This run uses the IHP SG13G2 PDK with a modified .lib file. The gates' delay, capacitance and power values were changed, so the results differ from those of the original IHP SG13G2. The other PDK files (.lef, .gds, wire RC) are unchanged.

File: src/rtl/rand_pkg.sv
// Shared types and the bound-to-mask helper for the bounded random buffer.
package rand_pkg;

  typedef logic [31:0] rword_t;

  typedef enum logic {
    RUN   = 1'b0,
    FLUSH = 1'b1
  } rbb_state_t;

  // Smallest 2^k-1 covering b-1: smear the top set bit of b-1 downward.
  function automatic rword_t mask_for_bound(input rword_t b);
    rword_t m;
    if (b == 32'd0) begin
      m = 32'hFFFF_FFFF;
    end else if (b == 32'd1) begin
      m = 32'd0;
    end else begin
      m = b - 32'd1;
      m = m | (m >> 1);
      m = m | (m >> 2);
      m = m | (m >> 4);
      m = m | (m >> 8);
      m = m | (m >> 16);
    end
    return m;
  endfunction

endpackage

File: src/rtl/rand_bound_mask.sv
// Combinational bound -> sampling mask; the top registers the result during FLUSH.
module rand_bound_mask
  import rand_pkg::*;
(
  input  logic [31:0] bound_i,
  output logic [31:0] mask_o
);

  assign mask_o = mask_for_bound(bound_i);

endmodule

File: src/rtl/rand_bounded_buf.sv
// Mask-and-reject sampler turning raw random words into values in [0, BOUND),
// buffered in a small FIFO behind a valid/ready port.
module rand_bounded_buf
  import rand_pkg::*;
#(
  parameter int DEPTH = 4,
  parameter int CNT_W = 16
) (
  input  logic             CLK,
  input  logic             RESET,
  input  logic [31:0]      RNG_DATA,
  output logic             RNG_ADV,
  input  logic [31:0]      BOUND,
  input  logic             BOUND_LD,
  output logic [31:0]      OUT_DATA,
  output logic             OUT_VALID,
  input  logic             OUT_READY,
  output logic [CNT_W-1:0] REJ_CNT
);

  localparam int PTR_W = $clog2(DEPTH);
  localparam logic [PTR_W:0]   FIFO_FULL = (PTR_W+1)'(DEPTH);
  localparam logic [PTR_W:0]   CNT_ONE   = (PTR_W+1)'(1);
  localparam logic [PTR_W-1:0] PTR_ONE   = PTR_W'(1);
  localparam logic [CNT_W-1:0] REJ_ONE   = CNT_W'(1);

  rbb_state_t       state_q;
  rword_t           bound_q;
  rword_t           mask_q;
  rword_t           mask_d;
  rword_t           mem_q [DEPTH];
  logic [PTR_W-1:0] wr_ptr_q;
  logic [PTR_W-1:0] rd_ptr_q;
  logic [PTR_W:0]   count_q;
  logic [CNT_W-1:0] rej_q;

  rword_t cand;
  logic   accept;
  logic   pop;
  logic   push;
  logic   rej_inc;

  rand_bound_mask u_mask (
    .bound_i (bound_q),
    .mask_o  (mask_d)
  );

  assign OUT_VALID = (state_q == RUN) && (count_q != '0);
  assign OUT_DATA  = OUT_VALID ? mem_q[rd_ptr_q] : '0;
  assign REJ_CNT   = rej_q;

  assign pop     = OUT_VALID && OUT_READY;
  // No word is consumed while held in reset or while the mask is being rebuilt.
  assign RNG_ADV = !RESET && (state_q == RUN) && ((count_q < FIFO_FULL) || pop);
  assign cand    = RNG_DATA & mask_q;
  assign accept  = (bound_q == '0) || (cand < bound_q);
  assign push    = RNG_ADV && accept;
  assign rej_inc = RNG_ADV && !accept;

  always_ff @(posedge CLK) begin
    if (RESET) begin
      state_q  <= RUN;
      bound_q  <= '0;
      mask_q   <= 32'hFFFF_FFFF;
      wr_ptr_q <= '0;
      rd_ptr_q <= '0;
      count_q  <= '0;
      rej_q    <= '0;
    end else if (BOUND_LD) begin
      state_q  <= FLUSH;
      bound_q  <= BOUND;
      wr_ptr_q <= '0;
      rd_ptr_q <= '0;
      count_q  <= '0;
      rej_q    <= '0;
    end else begin
      case (state_q)
        FLUSH: begin
          mask_q  <= mask_d;
          state_q <= RUN;
        end
        default: begin
          if (push) wr_ptr_q <= wr_ptr_q + PTR_ONE;
          if (pop)  rd_ptr_q <= rd_ptr_q + PTR_ONE;
          if (push && !pop)      count_q <= count_q + CNT_ONE;
          else if (pop && !push) count_q <= count_q - CNT_ONE;
          if (rej_inc && (rej_q != '1)) rej_q <= rej_q + REJ_ONE;
        end
      endcase
    end
  end

  // Storage carries no reset; validity is tracked by count_q alone.
  always_ff @(posedge CLK) begin
    if (!RESET && !BOUND_LD && push) mem_q[wr_ptr_q] <= cand;
  end

endmodule
File: config.mk
export PLATFORM = ihp-sg13g2
export DESIGN_NAME = rand_bounded_buf
export DESIGN_NICKNAME = d
export VERILOG_FILES = /design/src/rtl/rand_pkg.sv /design/src/rtl/rand_bound_mask.sv /design/src/rtl/rand_bounded_buf.sv
export SDC_FILE = /design/constraint.sdc
export NUM_CORES = 1
export LEC_CHECK = 0
export ABC_AREA = 1
export BUFFER_PORTS_ARGS = -buffer_cell sg13g2_buf_2
export CAP_MARGIN = 20
export CORE_MARGIN = 22
export CORE_UTILIZATION = 53
export CTS_CLUSTER_DIAMETER = 200
export DETAILED_ROUTE_END_ITERATION = 8
export LIB_FILES = /design/modified/sg13g2_stdcell_typ_1p20V_25C.lib
export PLACE_DENSITY = 0.82
export REMOVE_ABC_BUFFERS = 1
export SLEW_MARGIN = 20
export SYNTH_ARGS = -nofsm -noshare
export SYNTH_HDL_FRONTEND = slang
export SYNTH_SLANG_ARGS = --single-unit
File: constraint.sdc
create_clock -name CLK -period 2.4 [get_ports CLK]
set_input_delay 0.48 -clock CLK [delete_from_list [all_inputs] [get_ports CLK]]
set_output_delay 0.48 -clock CLK [all_outputs]
set_load 0.05 [all_outputs]
File: ihp-sg13g2_excerpts/config.mk
# Excerpt of ihp-sg13g2/config.mk
# A value set with ?= is a default, which the design's own settings replace.
export DONT_USE_CELLS += \
sg13g2_lgcp_1 \
sg13g2_sighold \
sg13g2_slgcp_1 \
sg13g2_dfrbp_2
export IO_PLACER_V ?= Metal2
export IO_PLACER_H ?= Metal3
export MIN_ROUTING_LAYER    ?= Metal2
export MAX_ROUTING_LAYER    ?= Metal5
File: ihp-sg13g2_excerpts/tech.lef
# Excerpt of ihp-sg13g2/lef/sg13g2_tech.lef
LAYER Metal2
  TYPE ROUTING ;
  DIRECTION VERTICAL ;
  PITCH 0.48 ;
  WIDTH 0.20 ;
END Metal2
LAYER Metal3
  TYPE ROUTING ;
  DIRECTION HORIZONTAL ;
  PITCH 0.42 ;
  WIDTH 0.20 ;
END Metal3
LAYER Metal4
  TYPE ROUTING ;
  DIRECTION VERTICAL ;
  PITCH 0.48 ;
  WIDTH 0.20 ;
END Metal4
LAYER Metal5
  TYPE ROUTING ;
  DIRECTION HORIZONTAL ;
  PITCH 0.42 ;
  WIDTH 0.20 ;
END Metal5
# Excerpt of ihp-sg13g2/lef/sg13g2_stdcell.lef
SITE CoreSite
  CLASS CORE ;
  SIZE 0.48 BY 3.78 ;
END CoreSite
File: ihp-sg13g2_excerpts/setRC.tcl
# Excerpt of ihp-sg13g2/setRC.tcl
# Resistance in kohm and capacitance in pF, per um of wire. Final timing uses extracted values instead.
set_layer_rc -layer Metal2 -resistance 2.53519E-03 -capacitance 1.69121E-04
set_layer_rc -layer Metal3 -resistance 1.54329E-03 -capacitance 1.82832E-04
set_layer_rc -layer Metal4 -resistance 6.31424E-04 -capacitance 1.66454E-04
set_layer_rc -layer Metal5 -resistance 6.84051E-04 -capacitance 8.57431E-05
set_wire_rc -signal -resistance 2.07259E-03 -capacitance 1.73072E-04
set_wire_rc -clock -resistance 2.48603E-03 -capacitance 1.44812E-04
File: ihp-sg13g2_excerpts/modified/cells.lib
/* modified .lib (not the original values) */
/* Excerpt of the modified library that the flow read. Cells: for some kinds of gate, the type with
   the most instances after synthesis (run 1). Some cells of the worst setup path after synthesis
   (run 1) are included. Delay tables are given for some arcs of that path, cut to the rows and
   columns near its slews and loads. The other tables are samples, cut to their first index points.
   Other cells, attributes and tables are omitted. */
/* /design/modified/sg13g2_stdcell_typ_1p20V_25C.lib (modified) */
library (sg13g2_stdcell_typ_1p20V_25C) {
  delay_model : table_lookup;
  capacitive_load_unit (1,pf);
  leakage_power_unit : "1pW";
  time_unit : "1ns";
  voltage_unit : "1V";
  input_threshold_pct_fall : 50;
  input_threshold_pct_rise : 50;
  nom_voltage : 1.2;
  output_threshold_pct_fall : 50;
  output_threshold_pct_rise : 50;
  slew_lower_threshold_pct_fall : 20;
  slew_lower_threshold_pct_rise : 20;
  slew_upper_threshold_pct_fall : 80;
  slew_upper_threshold_pct_rise : 80;
  power_lut_template (POWER_7x7ds1) {
    variable_1 : input_transition_time;
    variable_2 : total_output_net_capacitance;
  }
  lu_table_template (TIMING_DELAY_7x7ds1) {
    variable_1 : input_net_transition;
    variable_2 : total_output_net_capacitance;
  }
  power_lut_template (passive_POWER_7x1ds1) {
    variable_1 : input_transition_time;
  }
  cell (sg13g2_a21oi_1) {
    area : 9.072;
    cell_leakage_power : 114.477;
    pin (Y) {
      direction : "output";
      function : "!((A1*A2)+B1)";
      timing () {
        related_pin : "A1";
        timing_sense : negative_unate;
        timing_type : combinational;
        cell_rise (TIMING_DELAY_7x7ds1) {
          index_1 ("0.0186, 0.0966");
          index_2 ("0.001, 0.0234, 0.039");
          values ( \
            "0.0581686, 0.221592, 0.333233", \
            "0.0900833, 0.261841, 0.374008" \
          );
        }
      }
      internal_power () {
        related_pin : "B1";
        rise_power (POWER_7x7ds1) {
          index_1 ("0.0186, 0.0966");
          index_2 ("0.001, 0.0234");
          values ( \
            "0.00200635, 0.00240666", \
            "0.00195317, 0.00218401" \
          );
        }
      }
    }
    pin (A1) {
      direction : "input";
      capacitance : 0.00253169;
    }
    pin (A2) {
      direction : "input";
      capacitance : 0.00256157;
    }
    pin (B1) {
      direction : "input";
      capacitance : 0.00241776;
    }
  }
  cell (sg13g2_and2_1) {
    area : 9.072;
    cell_leakage_power : 72.9333;
    pin (X) {
      direction : "output";
      function : "(A*B)";
      timing () {
        related_pin : "A";
        timing_sense : positive_unate;
        timing_type : combinational;
        cell_rise (TIMING_DELAY_7x7ds1) {
          index_1 ("0.0186, 0.0966");
          index_2 ("0.001, 0.0234, 0.039");
          values ( \
            "0.0609937, 0.124275, 0.164482", \
            "0.0906082, 0.154785, 0.194922" \
          );
        }
      }
    }
    pin (A) {
      direction : "input";
      capacitance : 0.00279682;
    }
    pin (B) {
      direction : "input";
      capacitance : 0.00278973;
    }
  }
  cell (sg13g2_buf_1) {
    area : 7.2576;
    cell_leakage_power : 98.1821;
    pin (X) {
      direction : "output";
      function : "A";
      timing () {
        related_pin : "A";
        timing_sense : positive_unate;
        timing_type : combinational;
        cell_rise (TIMING_DELAY_7x7ds1) {
          index_1 ("0.0186, 0.0966");
          index_2 ("0.001, 0.0234");
          values ( \
            "0.054174, 0.125693", \
            "0.090442, 0.162659" \
          );
        }
      }
    }
    pin (A) {
      direction : "input";
      capacitance : 0.00237656;
    }
  }
  cell (sg13g2_dfrbpq_1) {
    area : 48.9888;
    cell_leakage_power : 530.937;
    pin (Q) {
      direction : "output";
      function : "IQ";
      timing () {
        related_pin : "CLK";
        timing_sense : non_unate;
        timing_type : rising_edge;
        cell_fall (TIMING_DELAY_7x7ds1) {
          index_1 ("0.0186, 0.0966");
          index_2 ("0.001, 0.0234");
          values ( \
            "0.180513, 0.244668", \
            "0.224516, 0.288818" \
          );
        }
      }
    }
    pin (CLK) {
      direction : "input";
      capacitance : 0.00329592;
      internal_power () {
        rise_power (passive_POWER_7x1ds1) {
          index_1 ("0.0186, 0.0966, 0.174");
          values ( \
            "0.00651761, 0.00628969, 0.00630527" \
          );
        }
      }
    }
    pin (D) {
      direction : "input";
      capacitance : 0.00168935;
    }
    pin (RESET_B) {
      direction : "input";
      capacitance : 0.00605313;
    }
    ff (IQ,IQN) {
      clear : "RESET_B'";
      clocked_on : "CLK";
      next_state : "D";
    }
  }
  cell (sg13g2_inv_1) {
    area : 5.4432;
    cell_leakage_power : 64.2633;
    pin (Y) {
      direction : "output";
      function : "!(A)";
    }
    pin (A) {
      direction : "input";
      capacitance : 0.00223661;
    }
  }
  cell (sg13g2_inv_4) {
    area : 10.8864;
    pin (Y) {
      direction : "output";
      function : "!(A)";
      timing () {
        related_pin : "A";
        timing_sense : negative_unate;
        timing_type : combinational;
        cell_fall (TIMING_DELAY_7x7ds1) {
          index_1 ("0.0186, 0.0966");
          index_2 ("0.001, 0.0936, 0.156");
          values ( \
            "0.0258607, 0.114662, 0.170039", \
            "0.0508487, 0.187106, 0.24735" \
          );
        }
      }
    }
    pin (A) {
      direction : "input";
      capacitance : 0.00875246;
    }
  }
  cell (sg13g2_mux2_1) {
    area : 18.144;
    cell_leakage_power : 184.754;
    pin (X) {
      direction : "output";
      function : "(!S*A0)+(S*A1)";
      timing () {
        related_pin : "A0";
        timing_sense : positive_unate;
        timing_type : combinational;
        cell_rise (TIMING_DELAY_7x7ds1) {
          index_1 ("0.0186, 0.0966, 0.174");
          index_2 ("0.001, 0.0234, 0.039");
          values ( \
            "0.115866, 0.219437, 0.284538", \
            "0.16795, 0.272008, 0.337251", \
            "0.203392, 0.308761, 0.374213" \
          );
        }
      }
    }
    pin (A0) {
      direction : "input";
      capacitance : 0.00297519;
    }
    pin (A1) {
      direction : "input";
      capacitance : 0.00308653;
    }
    pin (S) {
      direction : "input";
      capacitance : 0.00540383;
    }
  }
  cell (sg13g2_nand2_1) {
    area : 7.2576;
    cell_leakage_power : 43.8726;
    pin (Y) {
      direction : "output";
      function : "!(A*B)";
    }
    pin (A) {
      direction : "input";
      capacitance : 0.00300137;
    }
    pin (B) {
      direction : "input";
      capacitance : 0.00309724;
    }
  }
  cell (sg13g2_nand3_1) {
    area : 9.072;
    pin (Y) {
      direction : "output";
      function : "!(A*B*C)";
      timing () {
        related_pin : "A";
        timing_sense : negative_unate;
        timing_type : combinational;
        cell_fall (TIMING_DELAY_7x7ds1) {
          index_1 ("0.0186, 0.0966, 0.174, 0.3294");
          index_2 ("0.001, 0.0234");
          values ( \
            "0.0483226, 0.198267", \
            "0.0763627, 0.238789", \
            "0.0941965, 0.277562", \
            "0.118961, 0.342328" \
          );
        }
      }
    }
    pin (A) {
      direction : "input";
      capacitance : 0.00299496;
    }
    pin (B) {
      direction : "input";
      capacitance : 0.00312987;
    }
    pin (C) {
      direction : "input";
      capacitance : 0.00309834;
    }
  }
  cell (sg13g2_nor2_1) {
    area : 7.2576;
    cell_leakage_power : 84.582;
    pin (Y) {
      direction : "output";
      function : "!(A+B)";
      internal_power () {
        related_pin : "B";
        rise_power (POWER_7x7ds1) {
          index_1 ("0.0186, 0.0966");
          index_2 ("0.001, 0.0234, 0.039");
          values ( \
            "0.00139557, 0.0016566, 0.00165816", \
            "0.00134345, 0.00149835, 0.00152054" \
          );
        }
      }
    }
    pin (A) {
      direction : "input";
      capacitance : 0.00243254;
    }
    pin (B) {
      direction : "input";
      capacitance : 0.00233525;
    }
  }
  cell (sg13g2_nor2_2) {
    area : 10.8864;
    pin (Y) {
      direction : "output";
      function : "!(A+B)";
      timing () {
        related_pin : "B";
        timing_sense : negative_unate;
        timing_type : combinational;
        cell_fall (TIMING_DELAY_7x7ds1) {
          index_1 ("0.0186, 0.0966, 0.174");
          index_2 ("0.001, 0.0234, 0.039");
          values ( \
            "0.020745, 0.0499909, 0.0683076", \
            "0.040565, 0.0914023, 0.114912", \
            "0.0510109, 0.118507, 0.148579" \
          );
        }
      }
    }
    pin (A) {
      direction : "input";
      capacitance : 0.00464266;
    }
    pin (B) {
      direction : "input";
      capacitance : 0.00448346;
    }
  }
  cell (sg13g2_o21ai_1) {
    area : 9.072;
    cell_leakage_power : 96.2464;
    pin (Y) {
      direction : "output";
      function : "!((A1+A2)*B1)";
      timing () {
        related_pin : "A1";
        timing_sense : negative_unate;
        timing_type : combinational;
        cell_rise (TIMING_DELAY_7x7ds1) {
          index_1 ("0.0186, 0.0966, 0.174");
          index_2 ("0.001, 0.0234, 0.039");
          values ( \
            "0.100262, 0.33544, 0.496476", \
            "0.143022, 0.384048, 0.545508", \
            "0.170826, 0.425647, 0.587699" \
          );
        }
      }
    }
    pin (A1) {
      direction : "input";
      capacitance : 0.00306811;
    }
    pin (A2) {
      direction : "input";
      capacitance : 0.00303995;
    }
    pin (B1) {
      direction : "input";
      capacitance : 0.00292076;
    }
  }
  cell (sg13g2_or2_1) {
    area : 9.072;
    cell_leakage_power : 108.001;
    pin (X) {
      direction : "output";
      function : "(A+B)";
      timing () {
        related_pin : "A";
        timing_sense : positive_unate;
        timing_type : combinational;
        cell_rise (TIMING_DELAY_7x7ds1) {
          index_1 ("0.0186, 0.0966");
          index_2 ("0.001, 0.0234, 0.039");
          values ( \
            "0.060876, 0.132128, 0.179036", \
            "0.101013, 0.17283, 0.219795" \
          );
        }
      }
    }
    pin (A) {
      direction : "input";
      capacitance : 0.00234531;
    }
    pin (B) {
      direction : "input";
      capacitance : 0.00218226;
    }
  }
  cell (sg13g2_tiehi) {
    area : 7.2576;
    cell_leakage_power : 57.4854;
    pin (L_HI) {
      direction : "output";
      function : "1";
    }
  }
  cell (sg13g2_xnor2_1) {
    area : 14.5152;
    cell_leakage_power : 126.599;
    pin (Y) {
      direction : "output";
      function : "!(A^B)";
      timing () {
        related_pin : "A";
        timing_sense : non_unate;
        timing_type : combinational;
        cell_rise (TIMING_DELAY_7x7ds1) {
          index_1 ("0.0186, 0.0966, 0.174");
          index_2 ("0.001, 0.0234, 0.039");
          values ( \
            "0.069083, 0.236747, 0.350961", \
            "0.104061, 0.2776, 0.392276", \
            "0.12579, 0.312886, 0.428553" \
          );
        }
      }
    }
    pin (A) {
      direction : "input";
      capacitance : 0.00618397;
    }
    pin (B) {
      direction : "input";
      capacitance : 0.00559714;
    }
  }
}
The following results are with the modified .lib, not the original.
==> Yosys cells after proc, flatten, opt, wreduce, memory -nomap -nowiden <==
Memory sizes are Yosys's and may differ from the RTL's. A register that Yosys moved wholly into a read port is not among the register bits.
Index checks and enable logic that the tools add are counted.
Widths: inputs -> output; s select.
{ "totals": {"mem_bits_rw": 128, "out_inout_bits": 50, "inputBits": 68, "ff_bits": 88, "n_memories": 1, "elab_cells": 63} }
{ "op_classes": {"n_bitwise": 8, "n_mux": 10, "eq_ne": 2, "n_lt_le_gt_ge": 2, "addsub": 6, "n_reduce_logical": 27} }
{ "mem_list": {"columns": ["name", "depth", "width", "read_ports", "rd_clocked_by_memory_dff", "write_ports", "line", "rtl"], "rows": [
  ["mem_q", 4, 32, 1, 1, 1, "rand_bounded_buf.sv:31", "rword_t mem_q [DEPTH];"]
]} }
{ "op_table": {"columns": ["op", "count"], "rows": [
  ["$mux 32", 3],
  ["$and 32x32->32", 1],
  ["$eq 32x1->1 const B", 1],
  ["$logic_not 32->1", 1],
  ["$lt 32x32->1", 1],
  ["$or 32x16->32", 1],
  ["$or 32x24->32", 1],
  ["$or 32x28->32", 1],
  ["$or 32x30->32", 1],
  ["$or 32x31->32", 1],
  ["$sub 32x1->32 const B", 1],
  ["$add 16x1->16 const B", 1],
  ["$ne 16x16->1 const B", 1],
  ["$logic_and 1x1->1", 11],
  ["$reduce_and 2->1", 5],
  ["$mux 3", 2],
  ["$logic_not 1->1", 5],
  ["$add 2x1->2 const B", 2],
  ["$mux 2", 2],
  ["$add 3x1->3 const B", 1],
  ["$lt 3x3->1 const B", 1],
  ["$mux 1", 3],
  ["$reduce_bool 3->1", 1],
  ["$sub 3x1->3 const B", 1],
  ["4 further kinds", 6]
]} }

==> Logic depth before layout (Yosys ltp) <==
Gate-level depths: netlist (run 1).
{ "depth": {"depth_word": 10, "mapped_depth": 26} }

==> Hierarchy <==
A second synthesis (run 1) with hierarchy kept.
{ "unflattened": {"cells_unflattened": 1408, "hier_area_um2": 21253.4} }
{ "by_module_without_submodules": {"columns": ["mod", "area_each_um2", "seq_area_each_um2", "instances", "cells_each"], "rows": [
  ["rand_bounded_buf", 19810.9, 10679.6, 1, 1236],
  ["rand_bound_mask", 1442.4, 0.0, 1, 172]
]} }

==> Worst setup path before layout (run 1) <==
Ideal clock, no wire load.
{ "synth_path": {"path_type": "register to register", "start": "register bound_q[1]", "end": "register mask_q[1]", "period_less_slack_ps": 2541, "setup_slack_ps": -141, "path_buffers": 0, "path_stages_with_launch": 23, "arrival_ps": 2387, "required_time_ps": 2245, "path_cell_list": "dfrbpq_1 > nor2_2 > nand2_2 > nor2_2 > nand2_2 > nor2_2 > inv_4 > nor2_2 > nor2_2 > nor2_2 > nand4_1 > nor3_2 > nand3_1 > nor3_2 > nand3_1 > nor3_2 > nand3_1 > nor3_2 > nand3_1 > nor3_2 > nor2b_2 > nor3_2 > nand3_1"} }
{ "synth_via": {"elab_chain_cells": 8, "elab_cells_between_ends": 10, "cone_classes": "add/sub (1); eq/ne (1); mux (2); bitwise (5); reduce/logical (1)"} }
{ "synth_rtl": {"columns": ["item", "line", "rtl"], "rows": [
  ["start: declaration", "rand_bounded_buf.sv:28", "rword_t bound_q;"],
  ["start signal: assignment", "rand_bounded_buf.sv:63", "bound_q <= '0;"],
  ["start signal: assignment", "rand_bounded_buf.sv:71", "bound_q <= BOUND;"],
  ["$sub 32x1->32", "rand_pkg.sv:19", "m = b - 32'd1;"],
  ["$or 32x31->32", "rand_pkg.sv:20", "m = m | (m >> 1);"],
  ["$or 32x30->32", "rand_pkg.sv:21", "m = m | (m >> 2);"],
  ["$or 32x28->32", "rand_pkg.sv:22", "m = m | (m >> 4);"],
  ["$or 32x24->32", "rand_pkg.sv:23", "m = m | (m >> 8);"],
  ["$or 32x16->32", "rand_pkg.sv:24", "m = m | (m >> 16);"],
  ["$mux 32", "rand_pkg.sv:16", "end else if (b == 32'd1) begin"],
  ["$mux 32 (*)", "rand_pkg.sv:14", "if (b == 32'd0) begin"],
  ["end signal: assignment", "rand_bounded_buf.sv:79", "mask_q <= mask_d;"],
  ["end: declaration", "rand_bounded_buf.sv:29", "rword_t mask_q;"]
]} }
Every way passes the cells marked *; elsewhere a longest branch is shown, timed or not.
A chain may end at the register's enable or synchronous reset.

==> Worst setup path in the final report (run 1) <==
{ "layout_path": {"start": "register bound_q[11]", "end": "register mask_q[2]"} }
The elaborated chain is that of the path after synthesis.

==> Cells and area after synthesis (run 1), for the excerpt's cell types <==
{ "synth_cell_usage": {"columns": ["lib_cell", "count", "total_area_um2"], "rows": [
  ["nor2_1", 327, 2373.2],
  ["dfrbpq_1", 218, 10679.6],
  ["a21oi_1", 211, 1914.2],
  ["nand2_1", 113, 820.1],
  ["inv_1", 96, 522.5],
  ["buf_1", 67, 486.3],
  ["o21ai_1", 66, 598.8],
  ["mux2_1", 32, 580.6],
  ["nand3_1", 26, 235.9],
  ["xnor2_1", 11, 159.7],
  ["and2_1", 11, 99.8],
  ["nor2_2", 9, 98.0],
  ["inv_4", 1, 10.9],
  ["or2_1", 1, 9.1],
  ["tiehi", 1, 7.3],
  ["types not in the excerpt (18)", 142, 1456.6],
  ["all cells", 1332, 20052.4]
]} }

==> Worst setup path after synthesis (run 1), arc by arc <==
Ideal clock, no wire load.
{ "synth_path_start": {"path_type": "register to register", "launch_clk_at_ns": 0.0000} }
{ "synth_path_arcs": {"columns": ["lib_cell", "arc", "edges", "in_slew_ns", "fanout", "output_load_pF", "arc_delay_ns", "out_arrival_ns"], "rows": [
  ["dfrbpq_1", "CLK->Q", "rise->fall", 0.0000, 5, 0.0145, 0.2087, 0.2087],
  ["nor2_2", "B->Y", "fall->rise", 0.0623, 4, 0.0146, 0.0929, 0.3016],
  ["nand2_2", "A->Y", "rise->fall", 0.0874, 5, 0.0138, 0.0872, 0.3888],
  ["nor2_2", "A->Y", "fall->rise", 0.0697, 4, 0.0145, 0.1027, 0.4915],
  ["nand2_2", "B->Y", "rise->fall", 0.0889, 4, 0.0113, 0.0881, 0.5796],
  ["nor2_2", "B->Y", "fall->rise", 0.0655, 4, 0.0165, 0.1010, 0.6807],
  ["inv_4", "A->Y", "rise->fall", 0.0956, 2, 0.0066, 0.0588, 0.7395],
  ["nor2_2", "B->Y", "fall->rise", 0.0386, 2, 0.0070, 0.0583, 0.7978],
  ["nor2_2", "B->Y", "rise->fall", 0.0541, 1, 0.0044, 0.0356, 0.8334],
  ["nor2_2", "B->Y", "fall->rise", 0.0300, 2, 0.0061, 0.0526, 0.8860],
  ["nand4_1", "C->Y", "rise->fall", 0.0474, 3, 0.0088, 0.1662, 1.0523],
  ["nor3_2", "C->Y", "fall->rise", 0.1657, 3, 0.0088, 0.1269, 1.1791],
  ["nand3_1", "A->Y", "rise->fall", 0.1170, 3, 0.0088, 0.1395, 1.3186],
  ["nor3_2", "C->Y", "fall->rise", 0.1201, 3, 0.0085, 0.1152, 1.4338],
  ["nand3_1", "A->Y", "rise->fall", 0.1087, 2, 0.0065, 0.1200, 1.5538],
  ["nor3_2", "C->Y", "fall->rise", 0.1002, 3, 0.0082, 0.1092, 1.6629],
  ["nand3_1", "A->Y", "rise->fall", 0.1039, 3, 0.0092, 0.1379, 1.8008],
  ["nor3_2", "C->Y", "fall->rise", 0.1207, 3, 0.0093, 0.1192, 1.9200],
  ["nand3_1", "A->Y", "rise->fall", 0.1134, 3, 0.0088, 0.1382, 2.0582],
  ["nor3_2", "C->Y", "fall->rise", 0.1193, 1, 0.0047, 0.0957, 2.1539],
  ["nor2b_2", "A->Y", "rise->fall", 0.0853, 3, 0.0110, 0.0565, 2.2104],
  ["nor3_2", "C->Y", "fall->rise", 0.0389, 3, 0.0091, 0.0938, 2.3041],
  ["nand3_1", "A->Y", "rise->fall", 0.1021, 1, 0.0017, 0.0828, 2.3869]
]} }
{ "synth_capture": {"arrival_ns": 2.3869, "required_time_ns": 2.2454, "setup_slack_ns": -0.1414} }

The following results are with the modified .lib, not the original.
==> flow_summary.json, run 1 <==
{
  "drc_errors": 0,
  "min_period_ps": 3001,
  "hold_class": "in -> reg",
  "cp.required_ps": 2590,
  "die_h_um": 238.5,
  "cts_max_level": 2,
  "relSlewSlack_pct": 80.27,
  "synthTopCellsByArea": "dfrbpq_1, nor2_1, a21oi_1",
  "antenna_cells": 0,
  "ys.flop_type": "dfrbpq_1",
  "portBuffers": 117,
  "combPwrFrac_pct": 16.3,
  "grt_max_degree": 9,
  "worst_slack_ps": -601.1,
  "r2r_setup_slack_ps": -600,
  "final_net_count": 2010,
  "end_kind": "register",
  "clockBufferDepth": 3,
  "ys_types": 33,
  "switching_share_pct": 29.06,
  "failed_checks": "negative setup slack",
  "avgSynthCellArea_um2": 15.05,
  "dieArea_mm2": 0.05689,
  "core_area_mm2": 0.03748,
  "grt_pass1_wl_um": 80720,
  "routed_wirelength_um": 53380,
  "timing.rr.end": "mask_q[2]",
  "internal_power_mw": 4.911,
  "min_to": "bound_q[27]",
  "clkTransAtPathRegs_ps": 30,
  "post-synth-top-count-cell": "nor2_1",
  "cts_tree": "built",
  "via_count": 11470,
  "hold_viol_final": 0,
  "start_kind": "register",
  "synth_top_cell_by_area": "dfrbpq_1",
  "vdd_drop_max_v": 0.005333,
  "wl_per_cell_um": 27.50,
  "synth_area_mm2": 0.02005,
  "grt_pass1_vias": 11350,
  "hold_depth": 3,
  "seq_power_share_pct": 47.4,
  "syn_inst": 1332,
  "drt_iter0_drc": 963,
  "place_congestion": 0.5395,
  "synthTopCellsByCount": "nor2_1, dfrbpq_1, a21oi_1",
  "dp_hpwl_um": 35110,
  "antenna_found_initial": 0,
  "rsz0062_at_grt": "true",
  "max_freq_mhz": 333.2,
  "ctsHoldBuffers": 0,
  "drive_above_1_share_pct": 29.26,
  "place_area_mm2": 0.02429,
  "nWellTaps": 0,
  "synth_top_cell_area_share_pct": 53.26,
  "ios": 118,
  "clk_latency_ps": 350,
  "postSynthRegisterBits": 218,
  "dr.pass1.iters": 4,
  "cts_root_buffer": "buf_8",
  "die_w_um": 238.5,
  "fin_area_mm2": 0.02897,
  "min_from": "BOUND[27]",
  "ant_nets": 0,
  "cp_cell_sequence": "nor2_2, nand2_2, nor3_2, and2_2, nand2_2, nor2_2, nor2_2, nor2_2, nand4_1, nor3_2, nand3_1, nor3_2, nand3_1, nor3_2, nand3_1, nor3_2, nand3_1, nor3_2, nor2b_2, nor3_2, nand3_1",
  "maxCapViolations": 0,
  "initial_utilization_pct": 53.51,
  "rows": 51,
  "fin_crit_sh_pct": 125.0,
  "dpl_worst_slack_ps": -640.2,
  "area.growth.synth_to_final_pct": 44.45,
  "synth_warnings": 1,
  "powerDensity_mw_per_mm2": 239.0,
  "grt_overflow": 0,
  "setup_violations": 162,
  "power_switching_mw": 2.012,
  "clkPwrFrac_pct": 36.3,
  "numCtsBuffers": 33,
  "slew_violations": 0,
  "reg2regPathDepth": 21,
  "skew_ps": 10.22,
  "vias_per_cell": 5.907,
  "leakage_nw": 776.2,
  "slowest_stage": "dfrbpq_2",
  "cpMostUsedCell": "nor3_2",
  "status": "finished, violations left",
  "drv_fanout": 0,
  "critPathKind": "reg -> reg",
  "cp_max_fo": 3,
  "cts_num_sinks": 218,
  "cp.arrival_ps": 3190,
  "track_usage_pct": 12.01,
  "max_stage_delay_ps": 220,
  "synth_seq_area_share_pct": 53.26,
  "r2r_start": "bound_q[11]",
  "worst_pin_slew_ps": 494.8
}
registers in the layout (all words and copies together), names as in the netlist, named ones only:
| signal | flops |
|---|---|
| mask_q | 32 |
| count_q | 3 |
| state_q | 1 |
| mem_q | 128 |
| REJ_CNT | 16 |
| rd_ptr_q | 2 |
| wr_ptr_q | 2 |
| bound_q | 32 |
critical path: cells and delay by family (launching register included):
kind	cells	cell delay, ps
AND/OR/NAND/NOR	21	2610
flip-flops	1	220
power groups by stage:
stage | Clock [mW] | Combinational, mW | Sequential, mW
global route | 2.65 | 1.25 | 3.30
finish | 2.52 | 1.13 | 3.28
floorplan | 0 | 0.598 | 3.23
CTS | 2.50 | 1.05 | 3.26
detailed placement | 0 | 0.910 | 3.27
global placement | 0 | 0.877 | 3.25
worst max path at each step:
stage                         to         start  slack, ps
finish                 mask_q[2]   bound_q[11]       -600
global route           mask_q[2]   bound_q[12]       -900
CTS                    mask_q[1]    bound_q[4]       -430
detailed placement  mem_q[3][19]   RNG_DATA[2]       -640
global placement    mem_q[3][30]   RNG_DATA[2]       -460
floorplan            mem_q[1][0]  RNG_DATA[19]      -2060
metrics by stage:
stage                     power [mW]  TNS (ps)  instances  util, %  hold slack [ps]
final                          6.924    -47570       1941    77.29            336.3
after global routing           7.198    -71570       1941    77.29            312.1
after CTS                      6.810    -20780       1953    76.94            324.7
after detailed placement       4.177    -70080       1844    64.80            336.2
after global placement         4.131    -53200       1843    64.78            332.3
after floorplan                3.830   -207190       1480        -            320.1
cell usage in the layout (no fill, tap or decap), types with 2 or more instances in the layout:
| cell | instances |
|---|---|
| nand2_2 | 7 |
| nand2b_1 | 5 |
| nor4_2 | 6 |
| inv_2 | 11 |
| nand3_1 | 26 |
| nor2_2 | 136 |
| tiehi | 218 |
| buf_8 | 36 |
| buf_4 | 4 |
| inv_4 | 3 |
| nand4_1 | 5 |
| a21oi_1 | 83 |
| nor2_1 | 200 |
| xor2_1 | 3 |
| and3_1 | 2 |
| a21oi_2 | 128 |
| nand2_1 | 109 |
| buf_1 | 211 |
| nor3_2 | 15 |
| buf_16 | 60 |
| dfrbpq_2 | 6 |
| nor4_1 | 3 |
| nor2b_2 | 4 |
| inv_1 | 85 |
| buf_2 | 150 |
| and2_1 | 10 |
| a22oi_1 | 9 |
| nor2b_1 | 21 |
| xnor2_1 | 11 |
| dfrbpq_1 | 212 |
| nor3_1 | 57 |
| mux2_1 | 32 |
| o21ai_1 | 66 |
cells by family (layout without fill, tap and decap cells):
group | after synthesis | count (layout) | synth area share, %
flip-flops | 218 | 218 | 53.26
other | 1 | 218 | 0.03619
AND/OR/NAND/NOR | 611 | 611 | 24.39
buffers and inverters | 168 | 560 | 5.248
XOR/XNOR | 14 | 14 | 1.013
multiplexers | 32 | 32 | 2.895
AO/OA/AOI/OAI | 288 | 288 | 13.15
final cells by class:
type	count	area (µm²)
inverter	99	575.2
tie	218	1582
clock buffer	34	1433
multi-input combinational	945	9598
fill	1414	8510
sequential	218	10690
timing repair buffer	427	5088
timing repair:
action	CTS	global route
gates resized for setup	376	54
setup buffers	84	19
setup endpoints to repair	163	194
pin swaps	15	24
metal layers:
| metal | GRT usage, % | vias to the layer above | wire [µm] |
|---|---|---|---|
| Metal1 | - | 5560 | - |
| Metal2 | 32.13 | 5300 | 28260 |
| Metal3 | 16.65 | 602 | 20700 |
| Metal4 | 1.168 | 4 | 4380 |
| Metal5 | 0 | - | 40 |
No activity file was read; power rests on OpenSTA's default activity.
==> run 2, diff against run 1 <==
--- a/config.mk
+++ b/config.mk
@@ -9,12 +9,14 @@
 export BUFFER_PORTS_ARGS = -buffer_cell sg13g2_buf_2
 export CAP_MARGIN = 20
 export CORE_MARGIN = 22
-export CORE_UTILIZATION = 53
+export CORE_UTILIZATION = 54
+export CTS_BUF_LIST = sg13g2_buf_4
 export CTS_CLUSTER_DIAMETER = 200
 export DETAILED_ROUTE_END_ITERATION = 8
 export LIB_FILES = /design/modified/sg13g2_stdcell_typ_1p20V_25C.lib
-export PLACE_DENSITY = 0.82
+export PLACE_DENSITY = 0.83
 export REMOVE_ABC_BUFFERS = 1
+export SETUP_SLACK_MARGIN = 0.4
 export SLEW_MARGIN = 20
 export SYNTH_ARGS = -nofsm -noshare
 export SYNTH_HDL_FRONTEND = slang
The following results are with the modified .lib, not the original.
==> run 2 against run 1 <==
- the flow still finishes with violations (negative setup slack)
- via count increased by 26%
- largest cell class unchanged
- critical endpoint is now mask_q[4]
- clock power decreased by 44%
- die area decreased by 1.5%
- worst hold slack got worse by 88 ps
- routed wire length increased by 52%
==> flow_summary.json, run 2 (synthesized netlist as in run 1, its figures left out) <==
{
  "cp.required_ps": 2710,
  "dp_hpwl_um": 36400,
  "tns_ps": -141090,
  "cp.arrival_ps": 4110,
  "skew_ps": 47.49,
  "min_from": "BOUND[29]",
  "slew_violations": 0,
  "min_period_ps": 3800,
  "hold_depth": 3,
  "final_cell_mix": "buf_1, tiehi, dfrbpq_1",
  "leakage_nw": 662.3,
  "place_congestion": 0.5453,
  "end_kind": "register",
  "failed_checks": "negative setup slack",
  "vias_per_cell": 7.105,
  "p_total_mw": 6.306,
  "grt_max_degree": 9,
  "nWellTaps": 0,
  "metal4WireLength_um": 15850,
  "core_area_mm2": 0.03638,
  "dr.pass1.iters": 5,
  "setup_violations": 175,
  "die_h_um": 236.7,
  "rows": 50,
  "layout.cells.most_common": "buf_1",
  "numCtsBuffers": 33,
  "dieArea_mm2": 0.05603,
  "start_kind": "register",
  "drive_above_1_share_pct": 38.74,
  "area.growth.synth_to_final_pct": 57.43,
  "fin_crit_sh_pct": 158.3,
  "fin_area_mm2": 0.03157,
  "critPathKind": "reg -> reg",
  "grt_pass1_wl_um": 94920,
  "fillers": 881,
  "drc_errors": 0,
  "slowest_stage": "dfrbpq_1",
  "die_w_um": 236.7,
  "worst_slack_ps": -1400,
  "regArea_mm2": 0.01069,
  "final_core_util_pct": 86.78,
  "powerDensity_mw_per_mm2": 199.8,
  "crit_start": "bound_q[5]",
  "track_usage_pct": 14.92,
  "grt_overflow": 0,
  "cp_cell_sequence": "nor2_2, nand3_1, nor2_2, and2_1, nand2_2, nor2_2, nand2_1, nand2_1, nand4_1, nor3_2, nand3_1, nor3_2, nand3_1, nor3_2, nand3_1, nor3_2, nand3_1, nor3_2, nor2b_2, nor3_2, nand3_1",
  "hold_viol_final": 0,
  "cts_root_buffer": "buf_4",
  "ctsHoldBuffers": 0,
  "multiInputGateArea_mm2": 0.01036,
  "antenna_found_initial": 0,
  "hold_ws_ps": 247.8,
  "dpl_worst_slack_ps": -793.8,
  "initial_utilization_pct": 55.12,
  "rsz0062_at_grt": "true",
  "drt_iter0_drc": 1781,
  "max_freq_mhz": 263.2,
  "status": "finished, violations left",
  "place_inst": 1864,
  "top_register": "mem_q",
  "drv_fanout": 0,
  "top_regs": "mem_q (128), bound_q (32), mask_q (32)",
  "layout.cells.non_filler": 2039,
  "routed_wirelength_um": 81050,
  "place_area_mm2": 0.02451,
  "relSlewSlack_pct": 83.73,
  "ios": 118,
  "largest_register_ffs": 128,
  "maxCapViolations": 0,
  "cp_max_fo": 3,
  "wl_per_cell_um": 39.75,
  "metal3RoutedLength_um": 30740,
  "antenna_cells": 0,
  "reg2regPathDepth": 21,
  "cts_max_level": 2,
  "hold_class": "in -> reg",
  "portBuffers": 117,
  "ant_nets": 0,
  "max_stage_delay_ps": 250,
  "wl_metal2_um": 33530,
  "clk_latency_ps": 470,
  "clockBufferDepth": 3,
  "via_count": 14490,
  "cts_tree": "built",
  "clkTransAtPathRegs_ps": 70,
  "worst_pin_slew_ps": 408.1,
  "cts_num_sinks": 218,
  "r2r_start": "bound_q[5]",
  "vdd_drop_max_v": 0.003652,
  "final_net_count": 2108,
  "grt_pass1_vias": 12410
}
run 2: cell types whose count changed in the layout (fill, tap and decap cells not counted), moves of 15 or more:
cell and change:
nor3_1 -36, buf_4 +34, buf_8 +29, nor2_1 -68, nor2_2 +68, buf_1 +40, a21oi_2 +44, buf_2 -15
nor3_2 +36, a21oi_1 -44
run 2: what timing repair did:
action / in CTS / in global routing
pin swaps: 19 / 67
setup buffers: 63 / 78
resized for setup: 597 / 204
endpoints found under the setup margin: 200 / 210
run 2: layout make-up:
class / instances / share of cell area, %
Multi-Input combinational cell: 945 / 32.81
Sequential cell: 218 / 33.88
Clock buffer: 33 / 1.517
Tie cell: 218 / 5.012
Inverter: 99 / 2.075
Timing Repair Buffer: 525 / 24.65
Clock inverter: 1 / 0.05747
run 2: worst max-delay path, delay by kind of cell, from the launching register on:
family	cells	cell delay (ps)
flops	1	250
simple gates	21	3410
run 2: power by group:
part	switching, mW	total [mW]	internal, mW
Clock	1.05	1.42	0.377
Sequential	0.199	3.29	3.09
Combinational	1.03	1.59	0.556
Total	2.28	6.31	4.03
run 2: worst paths after layout:
check / end / slack, ps
worst min register to register: mask_q[6] / 360
worst min-delay path: bound_q[29] / 250
worst max register to register: mask_q[4] / -1400
worst max-delay path: mask_q[4] / -1400
run 2: per-layer routing:
metal	global-route usage [%]	part of all wire, %	vias up
Metal4	3.447	20	146
Metal1	-	-	5748
Metal5	0	1.1	-
Metal2	37.60	41	6751
Metal3	20.95	38	1843
==> run 3, diff against run 2 <==
--- a/config.mk
+++ b/config.mk
@@ -7,14 +7,13 @@
 export LEC_CHECK = 0
 export ABC_AREA = 1
 export BUFFER_PORTS_ARGS = -buffer_cell sg13g2_buf_2
-export CAP_MARGIN = 20
+export CAP_MARGIN = 15
 export CORE_MARGIN = 22
-export CORE_UTILIZATION = 54
-export CTS_BUF_LIST = sg13g2_buf_4
+export CORE_UTILIZATION = 53
 export CTS_CLUSTER_DIAMETER = 200
 export DETAILED_ROUTE_END_ITERATION = 8
 export LIB_FILES = /design/modified/sg13g2_stdcell_typ_1p20V_25C.lib
-export PLACE_DENSITY = 0.83
+export PLACE_DENSITY = 0.82
 export REMOVE_ABC_BUFFERS = 1
 export SETUP_SLACK_MARGIN = 0.4
 export SLEW_MARGIN = 20
The following results are with the modified .lib, not the original.
==> run 3 against run 2 <==
- the flow still finishes with violations (negative setup slack)
- non-clock buffer count shrank 34
- global-route usage shrank 2.7 points
- critical endpoint is now mask_q[18]
- final cell count shrank 1.7%
- die area grew 1.5%
- worst hold slack gained 92 ps
- first-iteration DRC count shrank 30%
- total power grew 15%
- register-to-register slack gained 510 ps
- sequential cell count is the same
- clock skew shrank 35 ps
- clock-buffer cell count grew 1
==> flow_summary.json, run 3 (synthesized netlist as in run 1, its figures left out) <==
{
  "die_w_um": 238.5,
  "layout.cells.most_common": "buf_1",
  "skew_ps": 12.02,
  "fin_crit_sh_pct": 137.1,
  "grt_overflow": 0,
  "rows": 51,
  "area.growth.synth_to_final_pct": 55.51,
  "cts_max_level": 2,
  "p_total_mw": 7.256,
  "drc_errors": 0,
  "reg2regPathDepth": 29,
  "dp_hpwl_um": 35110,
  "drv_fanout": 0,
  "final_net_count": 2074,
  "setup_violations": 172,
  "drive_above_1_share_pct": 36.26,
  "cp_max_fo": 3,
  "antenna_cells": 0,
  "timing.rr.end": "mask_q[18]",
  "hold_viol_final": 0,
  "status": "finished, violations left",
  "hold_class": "in -> reg",
  "initial_utilization_pct": 53.51,
  "dieArea_mm2": 0.05689,
  "cts_num_sinks": 218,
  "track_usage_pct": 12.21,
  "antenna_found_initial": 0,
  "cp.required_ps": 2590,
  "max_freq_mhz": 303.8,
  "crit_start": "bound_q[2]",
  "numCtsBuffers": 33,
  "clk_latency_ps": 350,
  "maxCapViolations": 0,
  "min_from": "BOUND[27]",
  "nWellTaps": 0,
  "core_area_mm2": 0.03748,
  "dpl_worst_slack_ps": -640.2,
  "leakage_nw": 724.9,
  "wl_per_cell_um": 33.05,
  "grt_max_degree": 9,
  "routed_wirelength_um": 66260,
  "die_h_um": 238.5,
  "end_kind": "register",
  "fin_area_mm2": 0.03118,
  "drt_iter0_drc": 1253,
  "tns_ps": -78670,
  "max_stage_delay_ps": 230,
  "worst_pin_slew_ps": 562.5,
  "worst_slack_ps": -891.6,
  "min_period_ps": 3292,
  "portBuffers": 117,
  "grt_pass1_wl_um": 81880,
  "failed_checks": "negative setup slack",
  "final_core_util_pct": 83.21,
  "relSlewSlack_pct": 77.56,
  "critPathKind": "reg -> reg",
  "largest_register_ffs": 128,
  "place_area_mm2": 0.02429,
  "vias_per_cell": 6.462,
  "via_count": 12960,
  "slowest_stage": "dfrbpq_2",
  "slew_violations": 0,
  "min_to": "bound_q[27]",
  "clockBufferDepth": 3,
  "cp.arrival_ps": 3480,
  "cpMostUsedCell": "buf_1",
  "top_regs": "mem_q (128), bound_q (32), mask_q (32)",
  "r2r_start": "bound_q[2]",
  "top_register": "mem_q",
  "final_cell_mix": "buf_1, tiehi, dfrbpq_1",
  "vdd_drop_max_v": 0.005996,
  "ant_nets": 0,
  "dr.pass1.iters": 5,
  "place_congestion": 0.5395,
  "r2r_setup_slack_ps": -890,
  "rsz0062_at_grt": "true",
  "hold_depth": 3,
  "cts_tree": "built",
  "start_kind": "register",
  "powerDensity_mw_per_mm2": 232.7,
  "clkTransAtPathRegs_ps": 30,
  "grt_pass1_vias": 11430,
  "cts_root_buffer": "buf_8",
  "ios": 118
}
-- run 3: critical path: cells and delay by family (launching register included) --
kind	cells	cell delay (ps)
AND/OR/NAND/NOR	13	1660
AO/OA/AOI/OAI	1	80
flip-flops	1	230
buffers and inverters	15	1140
-- run 3: worst max path at each step --
stage,to,slack [ps],cells past startpoint
4_1_cts,mask_q[1],-430,22
2_1_floorplan,mem_q[1][0],-2060,18
3_5_place_dp,mem_q[3][19],-640,28
3_3_place_gp,mem_q[3][30],-460,27
6_report,mask_q[18],-890,29
5_1_grt,mask_q[4],-1010,22
-- run 3: area by class of cell --
type / count / area [µm²]
Multi-Input combinational cell: 945 / 10080
Sequential cell: 218 / 10700
Inverter: 99 / 642.3
Tie cell: 218 / 1582
Timing Repair Buffer: 491 / 6746
Clock buffer: 34 / 1433
Fill cell: 1106 / 6292
-- run 3: per-layer routing --
metal	vias up	track usage, %	wire length, µm
Metal1	5687	-	-
Metal2	6060	32.15	32450
Metal3	1158	16.90	24100
Metal4	51	1.718	9454
Metal5	-	0	264
-- run 3: per-stage QoR --
stage | cells | hold WS [ps]
floorplan | 1480 | 320.1
finish | 2005 | 339.4
global placement | 1843 | 332.3
detailed placement | 1844 | 336.2
global route | 2005 | 319.1
CTS | 1966 | 324.7
-- run 3: timing repair --
item	4_1_cts	5_1_grt
endpoints found under the hold margin	0	0
endpoints found under the setup margin	202	217
setup buffers	88	39
pin swaps	16	41
hold buffers	0	0
resized for setup	403	291
-- run 3: power breakdown --
group | internal (mW) | switching [mW] | total (mW)
Sequential | 3.13 | 0.174 | 3.30
Combinational | 0.517 | 0.868 | 1.38
Clock | 1.37 | 1.20 | 2.57
Total | 5.01 | 2.24 | 7.26
